### src/rtl/moving_ball_pkg.sv
// Shared types and constants for the LED tennis engine.
package moving_ball_pkg;

    localparam int unsigned LED_W = 16;

    localparam logic [LED_W-1:0] LED_P1_END = 16'h8000;
    localparam logic [LED_W-1:0] LED_P2_END = 16'h0001;

    typedef enum logic [1:0] {
        SERVE_P1,
        SERVE_P2,
        MOVE_R,
        MOVE_L
    } ball_state_e;

endpackage

### src/rtl/moving_ball_ctrl_if.sv
// Board-side signals of the tennis engine: two serve buttons in, LED bar out.
interface moving_ball_ctrl_if;
    import moving_ball_pkg::*;

    logic             serve_button_player1;
    logic             serve_button_player2;
    logic [LED_W-1:0] led;

    modport master (
        output serve_button_player1,
        output serve_button_player2,
        input  led
    );

    modport slave (
        input  serve_button_player1,
        input  serve_button_player2,
        output led
    );

endinterface

### src/rtl/moving_ball_ctrl_button_edge.sv
// 2-FF synchronizer followed by a rising-edge detector; one pulse per press.
module button_edge (
    input  logic clk,
    input  logic reset,
    input  logic button,
    output logic press
);

    logic sync1_q, sync2_q, prev_q;

    always_ff @(posedge clk or posedge reset) begin
        if (reset) begin
            sync1_q <= 1'b0;
            sync2_q <= 1'b0;
            prev_q  <= 1'b0;
        end else begin
            sync1_q <= button;
            sync2_q <= sync1_q;
            prev_q  <= sync2_q;
        end
    end

    assign press = sync2_q & ~prev_q;

endmodule

### src/rtl/moving_ball_ctrl.sv
// Tennis engine: serve/return FSM, step timer and one-hot ball register.
module moving_ball_ctrl
    import moving_ball_pkg::*;
#(
    parameter int unsigned STEP_CYCLES = 4
) (
    input  logic               clk,
    input  logic               reset,
    moving_ball_ctrl_if.slave  bus
);

    localparam int unsigned     CNT_W   = $clog2(STEP_CYCLES);
    localparam logic [CNT_W-1:0] CNT_MAX = CNT_W'(STEP_CYCLES - 1);

    logic p1_press, p2_press;

    button_edge u_edge_p1 (
        .clk    (clk),
        .reset  (reset),
        .button (bus.serve_button_player1),
        .press  (p1_press)
    );

    button_edge u_edge_p2 (
        .clk    (clk),
        .reset  (reset),
        .button (bus.serve_button_player2),
        .press  (p2_press)
    );

    ball_state_e      state_q, state_d;
    logic [LED_W-1:0] led_q, led_d;
    logic [CNT_W-1:0] cnt_q, cnt_d;
    logic             tick;

    assign tick = ((state_q == MOVE_R) || (state_q == MOVE_L)) && (cnt_q == CNT_MAX);

    always_ff @(posedge clk or posedge reset) begin
        if (reset) begin
            state_q <= SERVE_P1;
            led_q   <= LED_P1_END;
            cnt_q   <= '0;
        end else begin
            state_q <= state_d;
            led_q   <= led_d;
            cnt_q   <= cnt_d;
        end
    end

    // A return press at the receiving end beats a simultaneous tick.
    always_comb begin
        state_d = state_q;
        led_d   = led_q;
        cnt_d   = '0;
        unique case (state_q)
            SERVE_P1: begin
                led_d = LED_P1_END;
                if (p1_press) state_d = MOVE_R;
            end
            SERVE_P2: begin
                led_d = LED_P2_END;
                if (p2_press) state_d = MOVE_L;
            end
            MOVE_R: begin
                cnt_d = tick ? '0 : cnt_q + CNT_W'(1);
                if (led_q == LED_P2_END) begin
                    if (p2_press) begin
                        state_d = MOVE_L;
                        cnt_d   = '0;
                    end else if (tick) begin
                        state_d = SERVE_P2;
                    end
                end else if (tick) begin
                    led_d = led_q >> 1;
                end
            end
            MOVE_L: begin
                cnt_d = tick ? '0 : cnt_q + CNT_W'(1);
                if (led_q == LED_P1_END) begin
                    if (p1_press) begin
                        state_d = MOVE_R;
                        cnt_d   = '0;
                    end else if (tick) begin
                        state_d = SERVE_P1;
                    end
                end else if (tick) begin
                    led_d = led_q << 1;
                end
            end
            default: begin
                state_d = SERVE_P1;
                led_d   = LED_P1_END;
            end
        endcase
    end

    assign bus.led = led_q;

endmodule

### src/flat_wrapper.sv
// flat-port wrapper written by rule: the top's interface ports become plain ports
module moving_ball_ctrl_flat import moving_ball_pkg::*;
#(
    parameter int unsigned STEP_CYCLES = 4
)
  (clk, reset, bus_serve_button_player1, bus_serve_button_player2, bus_led);
  moving_ball_ctrl_if bus_i ();
  input  logic clk;
  input  logic reset;
  input wire logic [$bits(bus_i.serve_button_player1)-1:0] bus_serve_button_player1;
  input wire logic [$bits(bus_i.serve_button_player2)-1:0] bus_serve_button_player2;
  output wire logic [$bits(bus_i.led)-1:0] bus_led;
  assign bus_i.serve_button_player1 = bus_serve_button_player1;
  assign bus_i.serve_button_player2 = bus_serve_button_player2;
  assign bus_led = bus_i.led;
  moving_ball_ctrl #(.STEP_CYCLES(STEP_CYCLES)) u_core (.clk(clk), .reset(reset), .bus(bus_i));
endmodule
### config.mk
export PLATFORM = asap7
export DESIGN_NAME = moving_ball_ctrl_flat
export DESIGN_NICKNAME = d
export VERILOG_FILES = /design/src/rtl/moving_ball_pkg.sv /design/src/rtl/moving_ball_ctrl_if.sv /design/src/rtl/moving_ball_ctrl_button_edge.sv /design/src/rtl/moving_ball_ctrl.sv /design/src/flat_wrapper.sv
export SDC_FILE = /design/constraint.sdc
export NUM_CORES = 1
export LEC_CHECK = 0
export CAP_MARGIN = 20
export CORE_MARGIN = 2
export CORE_UTILIZATION = 56
export CORNER = WC
export CTS_CLUSTER_DIAMETER = 25
export DETAILED_ROUTE_END_ITERATION = 7
export DONT_BUFFER_PORTS = 1
export GPL_TIMING_DRIVEN = 0
export HOLD_SLACK_MARGIN = 8.0
export PLACE_DENSITY_LB_ADDON = 0.25
export SLEW_MARGIN = 20
export SYNTH_ARGS = -nofsm -noshare
export SYNTH_HDL_FRONTEND = slang
export SYNTH_HIERARCHICAL = 1
export SYNTH_MINIMUM_KEEP_SIZE = 0
export SYNTH_SLANG_ARGS = --single-unit
### constraint.sdc
# times in ps, capacitances in fF
create_clock -name clk -period 370 [get_ports clk]
set_input_delay 55.5 -clock clk [delete_from_list [all_inputs] [get_ports clk]]
set_output_delay 55.5 -clock clk [all_outputs]
set_load 1 [all_outputs]
### After elaboration in Yosys (flattened, before gate mapping)

Index checks and enable logic that the tools add are counted.

| cells by class | value |
|---|---|
| magnitude comparators | 0 |
| shift operators | 0 |
| div/mod/pow operators | 0 |
| $mul | 0 |
| add/sub/neg operators | 1 |
| reduce and logical (&&, ||, !) cells | 5 |
| bitwise operators | 4 |
| mux-type cells | 20 |
| eq/ne operators | 16 |

Operator list:

| cell | count |
|---|---|
| 2-to-1 mux 16 bit | 4 |
| one-hot mux 16 bit (4 select lines) | 1 |
| 2-to-1 mux 2 bit | 13 |
| equality test 16 x 1 -> 1 bit, second input constant | 1 |
| equality test 16 bit, second input constant | 1 |
| != test 2 x 1 -> 1 bit, second input constant | 4 |
| != test 2 bit, second input constant | 4 |
| one-hot mux 2 bit (4 select lines) | 1 |
| equality test 2 bit, second input constant | 3 |
| != test 3 x 1 -> 1 bit, second input constant | 2 |
| AND reduction 6 bit | 1 |
| one-hot mux 2 bit (2 select lines) | 1 |
| AND reduction 4 bit | 1 |
| adder 2 x 1 -> 2 bit, second input constant | 1 |
| AND 1 bit | 2 |
| equality test 2 x 1 -> 1 bit, second input constant | 1 |
| zero test 2 bit | 1 |
| inverter 1 bit | 2 |
| logical AND 1 bit | 1 |
| logical OR 1 bit | 1 |

| word-level totals | value |
|---|---|
| memories kept | 0 |
| ROM bits | 0 |
| input port bits | 4 |
| bits in writable memories | 0 |
| logic and storage cells | 55 |
| bits in registers | 26 |
| latch bits | 0 |
| output and inout port bits | 16 |

### Depth between registers and ports, before layout

Gate-level depths: netlist (run 1).

| logic depth | value |
|---|---|
| depth in word-level cells | 7 |
| depth in mapped cells | 6 |
| gate-level depth less buffers | 6 |

### Cells and area by module

Netlist (run 1), hierarchy kept.

Modules (own cells, without submodules):

| module | sequential area each (um^2) | area each (um^2) | cells each | instances |
|---|---|---|---|---|
| moving_ball_ctrl | 7.582 | 19.741 | 151 | 1 |
| button_edge | 1.137 | 1.502 | 8 | 2 |

### Worst setup path before layout (run 1)

No wires, ideal clock.

| path | value |
|---|---|
| path type | flip-flop to flip-flop |
| from | reg u_core.led_q[12], in the netlist u_core/bus.led[12] |
| to | reg u_core.led_q[12], in the netlist u_core/bus.led[12] |
| stages on the path, launching flop included | 7 |
| required time | 337.0 ps |
| period minus slack after synthesis | 388.1 ps |
| path buffers | 2 |
| setup time | 33.0 ps |
| setup slack | -18.1 ps |
| arrival | 355.1 ps |
| cell sequence | DFFASRHQNx1 AND4x1 AND4x1 AO32x2 BUFx6f AO32x1 BUFx3 |

| on the way | value |
|---|---|
| word-level cells in the longest chain between the ends | 3 |
| elaborated cells on any way between the ends | 5 |
| those cells by class | eq/ne (4); reduce/logical (1) |

Ends and longest elaborated chain:

| what | RTL line | RTL |
|---|---|---|
| from (decl) | moving_ball_ctrl.sv:32 | `logic [LED_W-1:0] led_q, led_d;` |
| from (signal assigned) | moving_ball_ctrl.sv:45 | `led_q <= led_d;` |
| equality test 16 x 1 -> 1 bit / equality test 16 bit (equally long branches) | moving_ball_ctrl.sv:66, moving_ball_ctrl.sv:79 |  |
| != test 2 bit (no source line) | n/a |  |
| AND reduction 4 bit (no source line) (*) | n/a |  |

Every way passes the cells marked *; elsewhere a longest branch is shown, timed or not.
A chain may end at the register's enable or synchronous reset.

### Worst setup path after layout (run 1)

| path | value |
|---|---|
| from | reg u_core.led_q[6], in the netlist u_core/bus.led[6] |
| to | reg u_core.led_q[12], in the netlist u_core/bus.led[12] |

Same word-level chain as after synthesis.

==> results.md, run 1 <==
- The flow ran to the end, and the final reports show no timing, DRC or antenna violations.
- The logic depth of the worst register-to-register path is 5.
- The clock skew is 9.180 ps.
- The overall routing resource usage is 5.065%.
- The min-delay analysis places its worst path in the category primary input to flip-flop.
- For this block, wires on M2 add up to 158 microns.
- The total routed wirelength is 465 microns.
- The number of H-tree branching levels is 1.
- The average size of a mapped cell is 0.1362 sq um.
- Setup repair after global routing could not meet its margin everywhere.
- Sequential cells burn 25.7% of the power.
- The finished layout holds 257 standard cells, fillers aside.
- The HPWL after detailed placement is 329.2 microns.
- The switching portion of total power is 43.16%.
- The floorplan step defined a die boundary enclosing 107.6 sq um.
- The die is 10.37 microns tall.
- The post-detailed-route via-to-cell ratio is 6.755.
- The hold violation total from the final report is 0.
- The tool flagged a number of max-cap violations equal to 0.
- After synthesis the netlist holds a flip-flop and latch count of 26.
- The repair_antennas step left the layout with diodes totalling 0.
- The length of routed M4 wiring is 53 microns.
- The sort of element at the start of the critical path is a flip-flop.
- The worst IR drop on VDD is 4.062 mV.
- After clock tree synthesis, the clock-pin slew on the worst setup and hold paths is 65 ps.
- The number of instances in the synthesized netlist is 167.
- The number of port buffers is 0.
- At the worst endpoint, the required time is 422 ps.
- The worst register-to-register path ends at u_core/bus.led[12]$_DFFE_PP0P_.
- The netlist area before placement is 22.75 sq um.
- The net count reported at finish is 217.
- The root buffer cell chosen for the clock tree is BUFx2.
- For this run the aggregate overflow at the end of global routing stands at 0.
- The first global-routing pass estimated 733 microns of wire.
- The part of the total power dissipated in the clock network is 7.7%.
- At the end of routability-driven placement, the weighted congestion stood at 0.5183.
- The number of clock buffers added by TritonCTS is 3.
- The worst register-to-register path has a setup slack of 1 ps.
- The initial utilization of the core area, before any placement, comes to 57.97%.
- For this design the total switching power over the nets is 137.6 uW.
- Power spread over the standard cell area amounts to 11,900 nW/um^2.
- The maximum net fanout on the critical path is 5.
- The die outline width is 10.37 microns.
- The area of the core is 39.23 sq um.
- Setup violations remaining at the end of the flow were counted as 0.
- The pin count of the biggest net entering global routing is 21.
- The routed length per placed instance is 1.809 microns.
- Summing over every cut layer, the via total after detailed routing is 1,736.
- The row count is 23.
- The startpoint of the most critical setup path is u_core/bus.led[6]$_DFFE_PP0P_.
- Derived from the worst setup path, the maximum achievable clock frequency is 2713 MHz.
- The number of slew-limit violations in the final report is 0.
- The first-pass iteration count of the detailed router is 2.
- In this run the static leakage power is 269.5 nW.
- The detailed router finished its first iteration with 26 violations.
- CTS saw 26 sinks.
- The total of warnings raised by yosys is 35.
- Combinational logic is responsible for 66.6% of the overall power.
- The final critical path takes up 99.63% of the cycle.
- The clock latency of the later-clocked register in the worst-skew pair is 74 ps.
- The final critical path time including I/O delays and setup is 368.6 ps.
- The number of global-route vias before repair was 1,605.
- The design draws 318.7 uW.
- The portion of the post-synthesis area used by sequential elements is 43.33%.
- The unique cell type count in the Yosys netlist is 30.
- The worst-case headroom to the max-slew limit is 57.26%.
- The area growth from synthesis to layout is 17.76%.
- The internal power summed over all cells is 180.9 uW.
- The share of the core filled with cells is 68.26%.
- The clock tree buffer depth is 2.
- The start-to-end type of the worst setup path is flip-flop to flip-flop.
- Across all hold checks on the routed design, the worst slack comes to 21.13 ps.
- STA puts the critical path data arrival time at 421 ps.
- TritonCTS built the clock tree.
- Counting tap cells, the placed design contains a total of 236 instances.
- Once detail routing completed, the nets flagged for antenna violations numbered 0.
- The worst register-to-register path begins at u_core/bus.led[6]$_DFFE_PP0P_.
- The actual slew at the worst max-slew pin is 136.8 ps.
- Of the cells placed in the final design, the portion with a size suffix greater than 1 is 33.65%.
- For this design the top-level I/O count stands at 20.
- The most critical setup path has its endpoint at u_core/bus.led[12]$_DFFE_PP0P_.
- In the routed design, unresolved DRC markers number 0.
- Fill cells in the final layout number 184.
- The sort of element at the end of the critical path is a flip-flop.
- The total M3 wirelength after detailed routing is 230 microns.
worst max-delay path, stage by stage, from the launching register on:
cell and delay [ps]:
DFFASRHQNx1 104, AND4x1 59, AND4x1 52, AO32x2 59
BUFx6f 36, AO32x1 38
state kept, by name (all words and copies together) (netlist names):
name,cells
u_core/u_edge_p2/sync2_q,1
u_core/u_edge_p1/sync2_q,1
u_core/bus.led,16
u_core/cnt_q,2
u_core/u_edge_p2/sync1_q,1
u_core/u_edge_p1/prev_q,1
u_core/state_q,2
u_core/u_edge_p1/sync1_q,1
u_core/u_edge_p2/prev_q,1
kinds of logic (layout without fill, tap and decap cells):
logic type,count (synthesis),in the layout,share of synthesized area [%]
XOR/XNOR,1,1,0.7051
other,3,26,0.5769
flip-flops,26,26,43.33
buffers and inverters,49,70,14.04
AND/OR/NAND/NOR,44,44,18.21
AO/OA/AOI/OAI,44,44,23.14
synthesized netlist by cell type (all sizes together):
cell type	n	share of area [%]
AND2	7	3.2
AND3	2	0.77
AND4	5	2.4
AO21	17	6.5
AO22	1	0.58
AO32	15	7.8
AOI211	1	0.77
BUF	22	7.9
DFFASRHQN	26	43
INV	27	6.1
NAND2	7	2.7
NOR2	18	6.9
OA21	2	0.90
OA211	1	0.51
OA31	5	4.8
OA33	2	1.3
OR2	1	0.38
OR3	1	0.38
OR4	1	0.45
OR5	2	1.0
TIEHI	3	0.58
XOR2	1	0.71
worst min-delay path by stage:
stage	startpoint	to	slack (ps)	cells past startpoint
after detailed placement	bus_serve_button_player2	u_core/u_edge_p2/sync1_q$_DFF_PP0_	37	0
after global routing	bus_serve_button_player2	u_core/u_edge_p2/sync1_q$_DFF_PP0_	17	3
after floorplan	bus_serve_button_player1	u_core/u_edge_p1/sync1_q$_DFF_PP0_	37	0
final	bus_serve_button_player2	u_core/u_edge_p2/sync1_q$_DFF_PP0_	21	3
after global placement	bus_serve_button_player2	u_core/u_edge_p2/sync1_q$_DFF_PP0_	37	0
after CTS	bus_serve_button_player2	u_core/u_edge_p2/sync1_q$_DFF_PP0_	21	3
per-layer routing:
| layer | part of all wire [%] | GRT usage (%) |
|---|---|---|
| M2 | 34 | 10.07 |
| M3 | 49 | 10.56 |
| M4 | 11 | 2.215 |
| M5 | 4.9 | 1.747 |
| M6 | 0 | 0 |
| M7 | 0 | 0 |
layout by cell type (no fill, tap or decap), drive strengths merged, types with 2 or more instances in the layout:
cell type,instances
AND4,5
OR5,2
OA33,2
OA31,5
TIEHI,26
AND3,2
OA21,2
AND2,7
AO21,17
BUF,43
NAND2,7
INV,27
AO32,15
DFFASRHQN,26
NOR2,18
per-stage QoR:
stage	area (sq um)	setup TNS [ps]	setup slack, ps
4_1_cts	27.02	-164.1	-21.71
6_report	26.78	0	1.352
3_3_place_gp	25.09	-408.6	-40.86
2_1_floorplan	23.75	-121.7	-15.25
5_1_grt	26.78	-17.24	-4.251
3_5_place_dp	25.11	-454.0	-44.73
what timing repair did:
| item | in CTS | in global routing |
|---|---|---|
| pin swaps | 2 | 13 |
| setup buffers | 17 | 4 |
| gates resized for setup | 0 | 6 |
| cloned | 0 | 1 |
| hold buffers | 10 | 0 |
| hold endpoints to repair | 28 | 0 |
| endpoints found under the setup margin | 16 | 14 |
power by group through the flow:
stage          sequential (mW)  combinational (mW)  clock [mW]
2_1_floorplan           0.0867               0.161           0
3_3_place_gp            0.0887               0.178           0
3_5_place_dp            0.0890               0.181           0
4_1_cts                 0.0819               0.204      0.0249
5_1_grt                 0.0829               0.220      0.0264
6_report                0.0818               0.212      0.0245
final cells by class:
type / instances / area [sq um] / share of cell area [%]
plain buffers: 8 / 0.6998 / 2.613
clock buffers: 3 / 0.2187 / 0.8165
inverters: 27 / 1.400 / 5.226
multi-input cells: 89 / 9.623 / 35.93
flip-flops and latches: 26 / 9.856 / 36.80
well taps: 46 / 1.341 / 5.008
tie cells: 26 / 1.137 / 4.246
repair buffers: 32 / 2.508 / 9.363
(Power assumes the default switching activity.)
==> run 2, diff against run 1 <==
--- a/config.mk
+++ b/config.mk
@@ -5,13 +5,13 @@
 export SDC_FILE = /design/constraint.sdc
 export NUM_CORES = 1
 export LEC_CHECK = 0
+export BUFFER_PORTS_ARGS = -buffer_cell BUFx3_ASAP7_75t_R
 export CAP_MARGIN = 20
 export CORE_MARGIN = 2
-export CORE_UTILIZATION = 56
+export CORE_UTILIZATION = 58
 export CORNER = WC
 export CTS_CLUSTER_DIAMETER = 25
 export DETAILED_ROUTE_END_ITERATION = 7
-export DONT_BUFFER_PORTS = 1
 export GPL_TIMING_DRIVEN = 0
 export HOLD_SLACK_MARGIN = 8.0
 export PLACE_DENSITY_LB_ADDON = 0.25
==> constraint.sdc (replaced) <==
# times in ps, capacitances in fF
create_clock -name clk -period 400 [get_ports clk]
set_input_delay 60 -clock clk [delete_from_list [all_inputs] [get_ports clk]]
set_output_delay 60 -clock clk [all_outputs]
set_load 1 [all_outputs]
==> run 2 against run 1 <==
Against the previous run: fmax down 7.4%; setup slack better by 0.41 ps; non-clock buffer count up 28; clock skew about the same; die area down 2.1%; via count up 5.6%; worst hold slack worse by 1.9 ps; combinational power down 4%; sequential cell count unchanged; clock-buffer cell count unchanged; register-to-register slack about the same; clock power up 2%.
==> results.md, run 2 (synthesis gave the netlist of run 1 again) <==
- The weighted congestion reported at the end of routability-driven placement is 0.5210 (+0.52%).
- The first-pass iteration count of the detailed router is 3 (+1).
- The net count reported at finish was 245 (+13%).
- The post-detailed-route via-to-cell ratio is 6.454 (-4.5%).
- The pin count of the biggest net entering global routing was 16 (-24%).
- The routed length per placed instance is 1.648 microns (-8.9%).
- The row count is 22 (-4.3%).
- For this design, the slowest cell found on the critical path is DFFASRHQNx1.
- The final number of setup-violating endpoints is 0 (unchanged).
- The critical path goes through AND4x2 -> AND4x1 -> AO32x2 -> BUFx6f -> AO32x1 -> BUFx3.
- The number of gates resized after CTS came to 0 (unchanged).
- The worst setup slack for register-to-register paths came to 2 ps (about the same).
- In the layout the commonest cells are BUFx2 (38), BUFx3 (30), DFFASRHQNx1 (26), TIEHIx1 (26), INVx1 (23).
- The full die area is 105.3 sq um (-2.1%).
- The clock-pin slew of the registers on the worst-case setup and hold paths came to 70 ps (+5 ps).
- STA classifies the critical path startpoint as a flip-flop.
- The actual slew at the worst max-slew pin is 93.27 ps (-43.49 ps).
- Leaving out fill and tap cells, the most frequent cell in the layout is BUFx2.
- The number of port buffers is 19 (+19).
- The flip-flop count of the largest register, all copies and words added is 16 (unchanged).
- The total congestion overflow after global routing is 0 (unchanged).
- The share of the core filled with cells is 78.81% (+11 points).
- The delay contributed by the slowest stage of the critical path is 104 ps (about the same).
- The hold violation total from the final report came to 0 (unchanged).
- The area of the core came to 36.89 sq um (-6.0%).
- The total leakage power is 349.6 nW (+30%).
- The cell count after placement is 255 (+8.1%).
- The total routed wirelength was 468 microns (+0.65%).
- The tightest min-delay check is of the primary input to flip-flop type.
- The count of boundary I/O pins came to 20 (unchanged).
- The clock latency of the later-clocked register in the worst-skew pair is 77 ps (+3 ps).
- The total via count in the routed design was 1,833 (+5.6%).
- The power density over cell area is 10,540 nW/um^2 (-11%).
- The initial core utilization is 61.66% (+3.7 points).
- The overall routing resource usage is 5.338% (+0.27 points).
- The number of H-tree branching levels is 1 (unchanged).
- The post-layout worst setup margin is 1.766 ps (+0.4134 ps).
- The total number of clock tree sinks was 26 (unchanged).
- The number of global-route vias before repair is 1,723 (+7.4%).
- The number of buffers and inverters on the critical path is 2 (+1).
- The required time at the endpoint of the critical path is 450 ps (+28 ps).
- The diode insertion count for antenna repair is 0 (unchanged).
- The final critical path time including I/O delays and setup was 398.2 ps (+29.59 ps).
- Setup repair after global routing could not meet its margin everywhere.
- The share of post-route cells with drive strength above 1 was 40.83% (+7.2 points).
- The run finished with clean final reports.
- The clock skew was 9.215 ps (+0.03574 ps).
- The worst IR drop on VDD came to 4.086 mV (+0.59%).
- The sum of net half-perimeters after detailed placement is 342.3 microns (+4.0%).
- The DRC violation count after routing is 0 (unchanged).
- The number of buffers created by CTS is 3 (unchanged).
- The start-to-end type of the worst setup path is flip-flop to flip-flop.
- The sort of element at the end of the critical path is a flip-flop.
- The cell family contributing the most delay on the critical path is simple AND/OR/NAND/NOR gates.
- The detailed router's first-iteration violation count came to 23 (-12%).
- The clock tree buffer depth is 2 (unchanged).
- The master cell of the clock root buffer is BUFx2.
- The achievable frequency was 2511 MHz (-7.4%).
- The die outline width came to 10.26 microns (-1.1%).
- The number of routed nets with antenna violations is 0 (unchanged).
- The worst slack at placement is -18.81 ps (+25.92 ps).
- The first-pass GRT wire length is 778 microns (+6.1%).
- The maximum net fanout on the critical path was 10 (+5).
- The setup TNS after final layout is 0 ps (unchanged).
- The worst-case headroom to the max-slew limit is 70.85% (+14 points).
- The vertical die dimension is 10.26 microns (-1.1%).
- Compared with the post-synthesis result, the final layout area differs by 27.82%.
- TritonCTS built the clock tree.
- The max-capacitance violation count came to 0 (unchanged).
- The arrival time at the worst endpoint is 449 ps (+28 ps).
- The share of the cycle needed by the critical path after routing came to 99.56% (about the same).
- The non-filler instance count after layout was 284 (+11%).
- The number of slew-limit violations in the final report is 0 (unchanged).
[run 2: changes by cell type in the layout (fill, tap and decap cells not counted)]
cell    previous run  this run
BUFx6f             3         1
BUFx3              5        30
NOR2x1            17        18
BUFx4f             0         2
INVx2              2         1
INVx1             22        23
INVx3              0         1
NOR2x2             1         0
BUFx2             35        38
[run 2: area by class of cell]
class / count / area (sq um)
Sequential cell: 26 / 9.856
Multi-Input combinational cell: 89 / 9.564
Fill cell: 198 / 7.815
Timing Repair Buffer: 46 / 3.747
Buffer: 22 / 1.808
Inverter: 27 / 1.385
Tap cell: 44 / 1.283
Tie cell: 26 / 1.137
Clock buffer: 3 / 0.2187
Clock inverter: 1 / 0.07290
[run 2: worst reg2reg max path, stage by stage (launching register included)]
cell and delay, ps:
DFFASRHQNx1 104, AND4x2 61, AND4x1 51, AO32x2 54, BUFx6f 35, AO32x1 40
BUFx3 27
[run 2: path summary, 6_finish.rpt]
check	to	depth (start not counted)	start
min	u_core/u_edge_p2/sync1_q$_DFF_PP0_	3	bus_serve_button_player2
min reg2reg	u_core/u_edge_p1/sync2_q$_DFF_PP0_	1	u_core/u_edge_p1/sync1_q$_DFF_PP0_
max	u_core/bus.led[13]$_DFFE_PP0P_	6	u_core/bus.led[4]$_DFFE_PP0P_
max in group asynchronous	u_core/bus.led[15]$_DFFE_PP1P_	5	reset
min in group asynchronous	u_core/bus.led[3]$_DFFE_PP0P_	4	reset
max reg2reg	u_core/bus.led[13]$_DFFE_PP0P_	6	u_core/bus.led[4]$_DFFE_PP0P_
[run 2: stage by stage]
step                      cell area, sq um  hold WS (ps)  power (mW)
after CTS                            28.78         8.630      0.3005
after global routing                 29.07         13.25      0.3181
after detailed placement             26.93         64.94      0.2619
after floorplan                      23.75         41.14      0.2302
after global placement               26.70         64.68      0.2583
final                                29.07         19.21      0.3064
[run 2: timing repair]
item / CTS / global route
hold endpoints to repair: 12 / 4
hold buffers: 6 / 1
setup buffers: 15 / 3
pin swaps: 1 / 4
setup endpoints to repair: 11 / 12
[run 2: power breakdown]
part	internal [mW]	switching [mW]	leakage, nW
logic	0.103	0.100	290
clock network	0.00702	0.0181	3.89
registers	0.0651	0.0127	55.4
[run 2: metal layers]
| layer | vias to the layer above | global-route usage, % | routed length [microns] |
|---|---|---|---|
| M1 | 677 | - | - |
| M2 | 977 | 11.23 | 144 |
| M3 | 163 | 11.42 | 250 |
| M4 | 16 | 1.857 | 64 |
| M5 | 0 | 1.260 | 8 |
| M6 | 0 | 0 | 0 |
| M7 | - | 0 | 0 |
==> run 3, diff against run 2 <==
--- a/config.mk
+++ b/config.mk
@@ -8,8 +8,9 @@
 export BUFFER_PORTS_ARGS = -buffer_cell BUFx3_ASAP7_75t_R
 export CAP_MARGIN = 20
 export CORE_MARGIN = 2
-export CORE_UTILIZATION = 58
+export CORE_UTILIZATION = 60
 export CORNER = WC
+export CTS_BUF_LIST = BUFx8_ASAP7_75t_R
 export CTS_CLUSTER_DIAMETER = 25
 export DETAILED_ROUTE_END_ITERATION = 7
 export GPL_TIMING_DRIVEN = 0
==> run 3 against run 2 <==
Against the previous run: the run now ends with negative setup slack unresolved; sequential cell count is the same; via count shrank 2.3%; global-route usage grew 0.40 points; register-to-register slack lost 2 ps.
==> results.md, run 3 (synthesis gave the netlist of run 1 again) <==
- The overall routing resource usage is 5.735% (+0.40 points).
- The clock skew is 2.879 ps (-6.337 ps).
- The clock-pin slew of the registers on the worst-case setup and hold paths is 26 ps (-44 ps).
- The non-filler instance count after layout is 281 (-1.1%).
- Leaving out fill and tap cells, the most frequent cells in the layout are BUFx2 (32), BUFx3 (30), DFFASRHQNx1 (26), TIEHIx1 (26), INVx1 (23).
- The DRC violation count after routing came to 0 (unchanged).
- The worst-case headroom to the max-slew limit is 70.56% (-0.30 points).
- The count of boundary I/O pins came to 20 (unchanged).
- The area of the core was 36.25 sq um (-1.7%).
- The final critical path time including I/O delays and setup is 400.4 ps (+2.135 ps).
- The number of routed nets with antenna violations is 0 (unchanged).
- The detailed router's first-iteration violation count is 29 (+26%).
- The total via count in the routed design is 1,790 (-2.3%).
- The number of H-tree branching levels is 1 (unchanged).
- The number of buffers created by CTS is 3 (unchanged).
- The final number of setup-violating endpoints is 1 (+1).
- The first-pass GRT wire length is 770 microns (-1.0%).
- The post-detailed-route via-to-cell ratio is 6.370 (-1.3%).
- The clock tree buffer depth is 2 (unchanged).
- The setup path with the least slack is of type flip-flop to flip-flop.
- The total leakage power came to 353.9 nW (+1.2%).
- The flip-flop count of the largest register, all copies and words added came to 16 (unchanged).
- The share of the cycle needed by the critical path after routing is 100.1% (+0.53 points).
- The power density over cell area is 10,830 nW/um^2 (+2.8%).
- The row count is 22 (unchanged).
- The hold violation total from the final report is 0 (unchanged).
- The number of port buffers is 19 (unchanged).
- The arrival time at the worst endpoint is 437 ps (-11 ps).
- The weighted congestion reported at the end of routability-driven placement is 0.5082 (-2.5%).
- The total routed wirelength is 474 microns (+1.3%).
- The final reports fail on negative setup slack.
- The worst IR drop on VDD is 4.284 mV (+4.9%).
- The most common cell after layout, fill and taps aside is BUFx2.
- The pin count of the biggest net entering global routing is 16 (unchanged).
- The total congestion overflow after global routing came to 0 (unchanged).
- The max-capacitance violation count is 0 (unchanged).
- The vertical die dimension is 10.16 microns (-1.0%).
- TritonCTS built the clock tree.
- The post-layout worst setup margin came to -0.3694 ps (-2.135 ps).
- The tightest hold margin came to 17.80 ps (-1.402 ps).
- The number of global-route vias before repair is 1,654 (-4.0%).
- The sum of net half-perimeters after detailed placement is 352.8 microns (+3.1%).
- The area growth from synthesis to layout is 28.20%.
- Setup repair after global routing could not meet its margin everywhere.
- The master cell of the clock root buffer is BUFx8.
- The total number of clock tree sinks is 26 (unchanged).
- The achievable frequency is 2498 MHz (-0.53%).
- The sort of element at the end of the critical path is a flip-flop.
- The required time at the endpoint of the critical path is 437 ps (-14 ps).
- The type of the worst min-delay path is primary input to flip-flop.
- The initial core utilization is 62.75% (+1.1 points).
- The share of post-route cells with drive strength above 1 is 40.08% (-0.75 points).
- The clock latency of the later-clocked register in the worst-skew pair came to 65 ps (-12 ps).
- The full die area is 103.1 sq um (-2.1%).
- The maximum net fanout on the critical path is 10 (unchanged).
- The diode insertion count for antenna repair came to 0 (unchanged).
- The net count reported at finish is 242 (-1.2%).
- The cell count after placement is 255 (unchanged).
- The run finished, with violations left.
- The die outline width is 10.16 microns (-1.0%).
- The routed length per placed instance is 1.687 microns (+2.4%).
- The sort of element at the start of the critical path is a flip-flop.
- The actual slew at the worst max-slew pin was 94.22 ps (+0.9543 ps).
- The first-pass iteration count of the detailed router came to 3 (unchanged).
- The number of slew-limit violations in the final report was 0 (unchanged).
run 3: cell count changes in the layout (fill, tap and decap cells not counted):
cell | before | now
BUFx8 | 0 | 3
BUFx2 | 38 | 32
run 3: final timing paths:
check                                              startpoint                                  to  slack (ps)  depth (start not counted)
setup / recovery                u_core/bus.led[8]$_DFFE_PP0P_       u_core/bus.led[6]$_DFFE_PP0P_        -0.4                          6
hold / removal                       bus_serve_button_player1  u_core/u_edge_p1/sync1_q$_DFF_PP0_          18                          2
setup reg to reg                u_core/bus.led[8]$_DFFE_PP0P_       u_core/bus.led[6]$_DFFE_PP0P_        -0.4                          6
hold reg to reg            u_core/u_edge_p1/sync1_q$_DFF_PP0_  u_core/u_edge_p1/sync2_q$_DFF_PP0_          68                          1
max in group asynchronous                               reset      u_core/bus.led[15]$_DFFE_PP1P_         263                          4
min in group asynchronous                               reset   u_core/u_edge_p2/prev_q$_DFF_PP0_          26                          3
run 3: repair_timing:
item	in CTS	in global routing
pin swaps	1	1
setup buffers	15	6
hold buffers	3	0
gates cloned	0	0
resized for setup	0	0
setup endpoints to repair	8	13
endpoints found under the hold margin	8	0
run 3: worst max-delay path: stages, from the launching register on:
cell         delay, ps
DFFASRHQNx1         91
AND4x1              59
AND4x1              59
AO32x2              59
BUFx6f              37
AO32x1              40
BUFx3               26
run 3: cell type report:
type / instances / area [sq um]
buffer: 20 / 1.662
sequential: 26 / 9.856
timing repair buffer: 45 / 3.674
multi-input combinational: 89 / 9.564
clock buffer: 3 / 0.5249
inverter: 27 / 1.385
clock inverter: 1 / 0.07290
tap: 44 / 1.283
fill: 166 / 7.086
tie: 26 / 1.137
run 3: metal layers:
| metal | share of wire (%) | wire (microns) | track usage (%) |
|---|---|---|---|
| M4 | 11 | 54 | 1.720 |
| M6 | 0 | 0 | 0 |
| M3 | 55 | 262 | 12.94 |
| M5 | 1.5 | 7 | 0.8237 |
| M2 | 31 | 149 | 12.01 |
| M7 | 0 | 0 | 0 |
run 3: per-stage QoR:
| stage | TNS, ps | util [%] | power (mW) | area, sq um | worst slack (ps) |
|---|---|---|---|---|---|
| after CTS | 0 | 79.65 | 0.3139 | 28.87 | 3.809 |
| final | -0.3694 | 80.45 | 0.3159 | 29.16 | -0.3694 |
| after floorplan | 0 | - | 0.2302 | 23.75 | 11.91 |
| after global placement | -122.3 | 73.65 | 0.2579 | 26.70 | -16.18 |
| after global routing | -51.22 | 80.45 | 0.3264 | 29.16 | -7.350 |
| after detailed placement | -139.9 | 74.30 | 0.2622 | 26.93 | -18.97 |
run 3: report_power, final:
| part | switching (mW) | internal [mW] |
|---|---|---|
| sequential | 0.0130 | 0.0655 |
| combinational | 0.0992 | 0.0988 |
| clock | 0.0182 | 0.0209 |
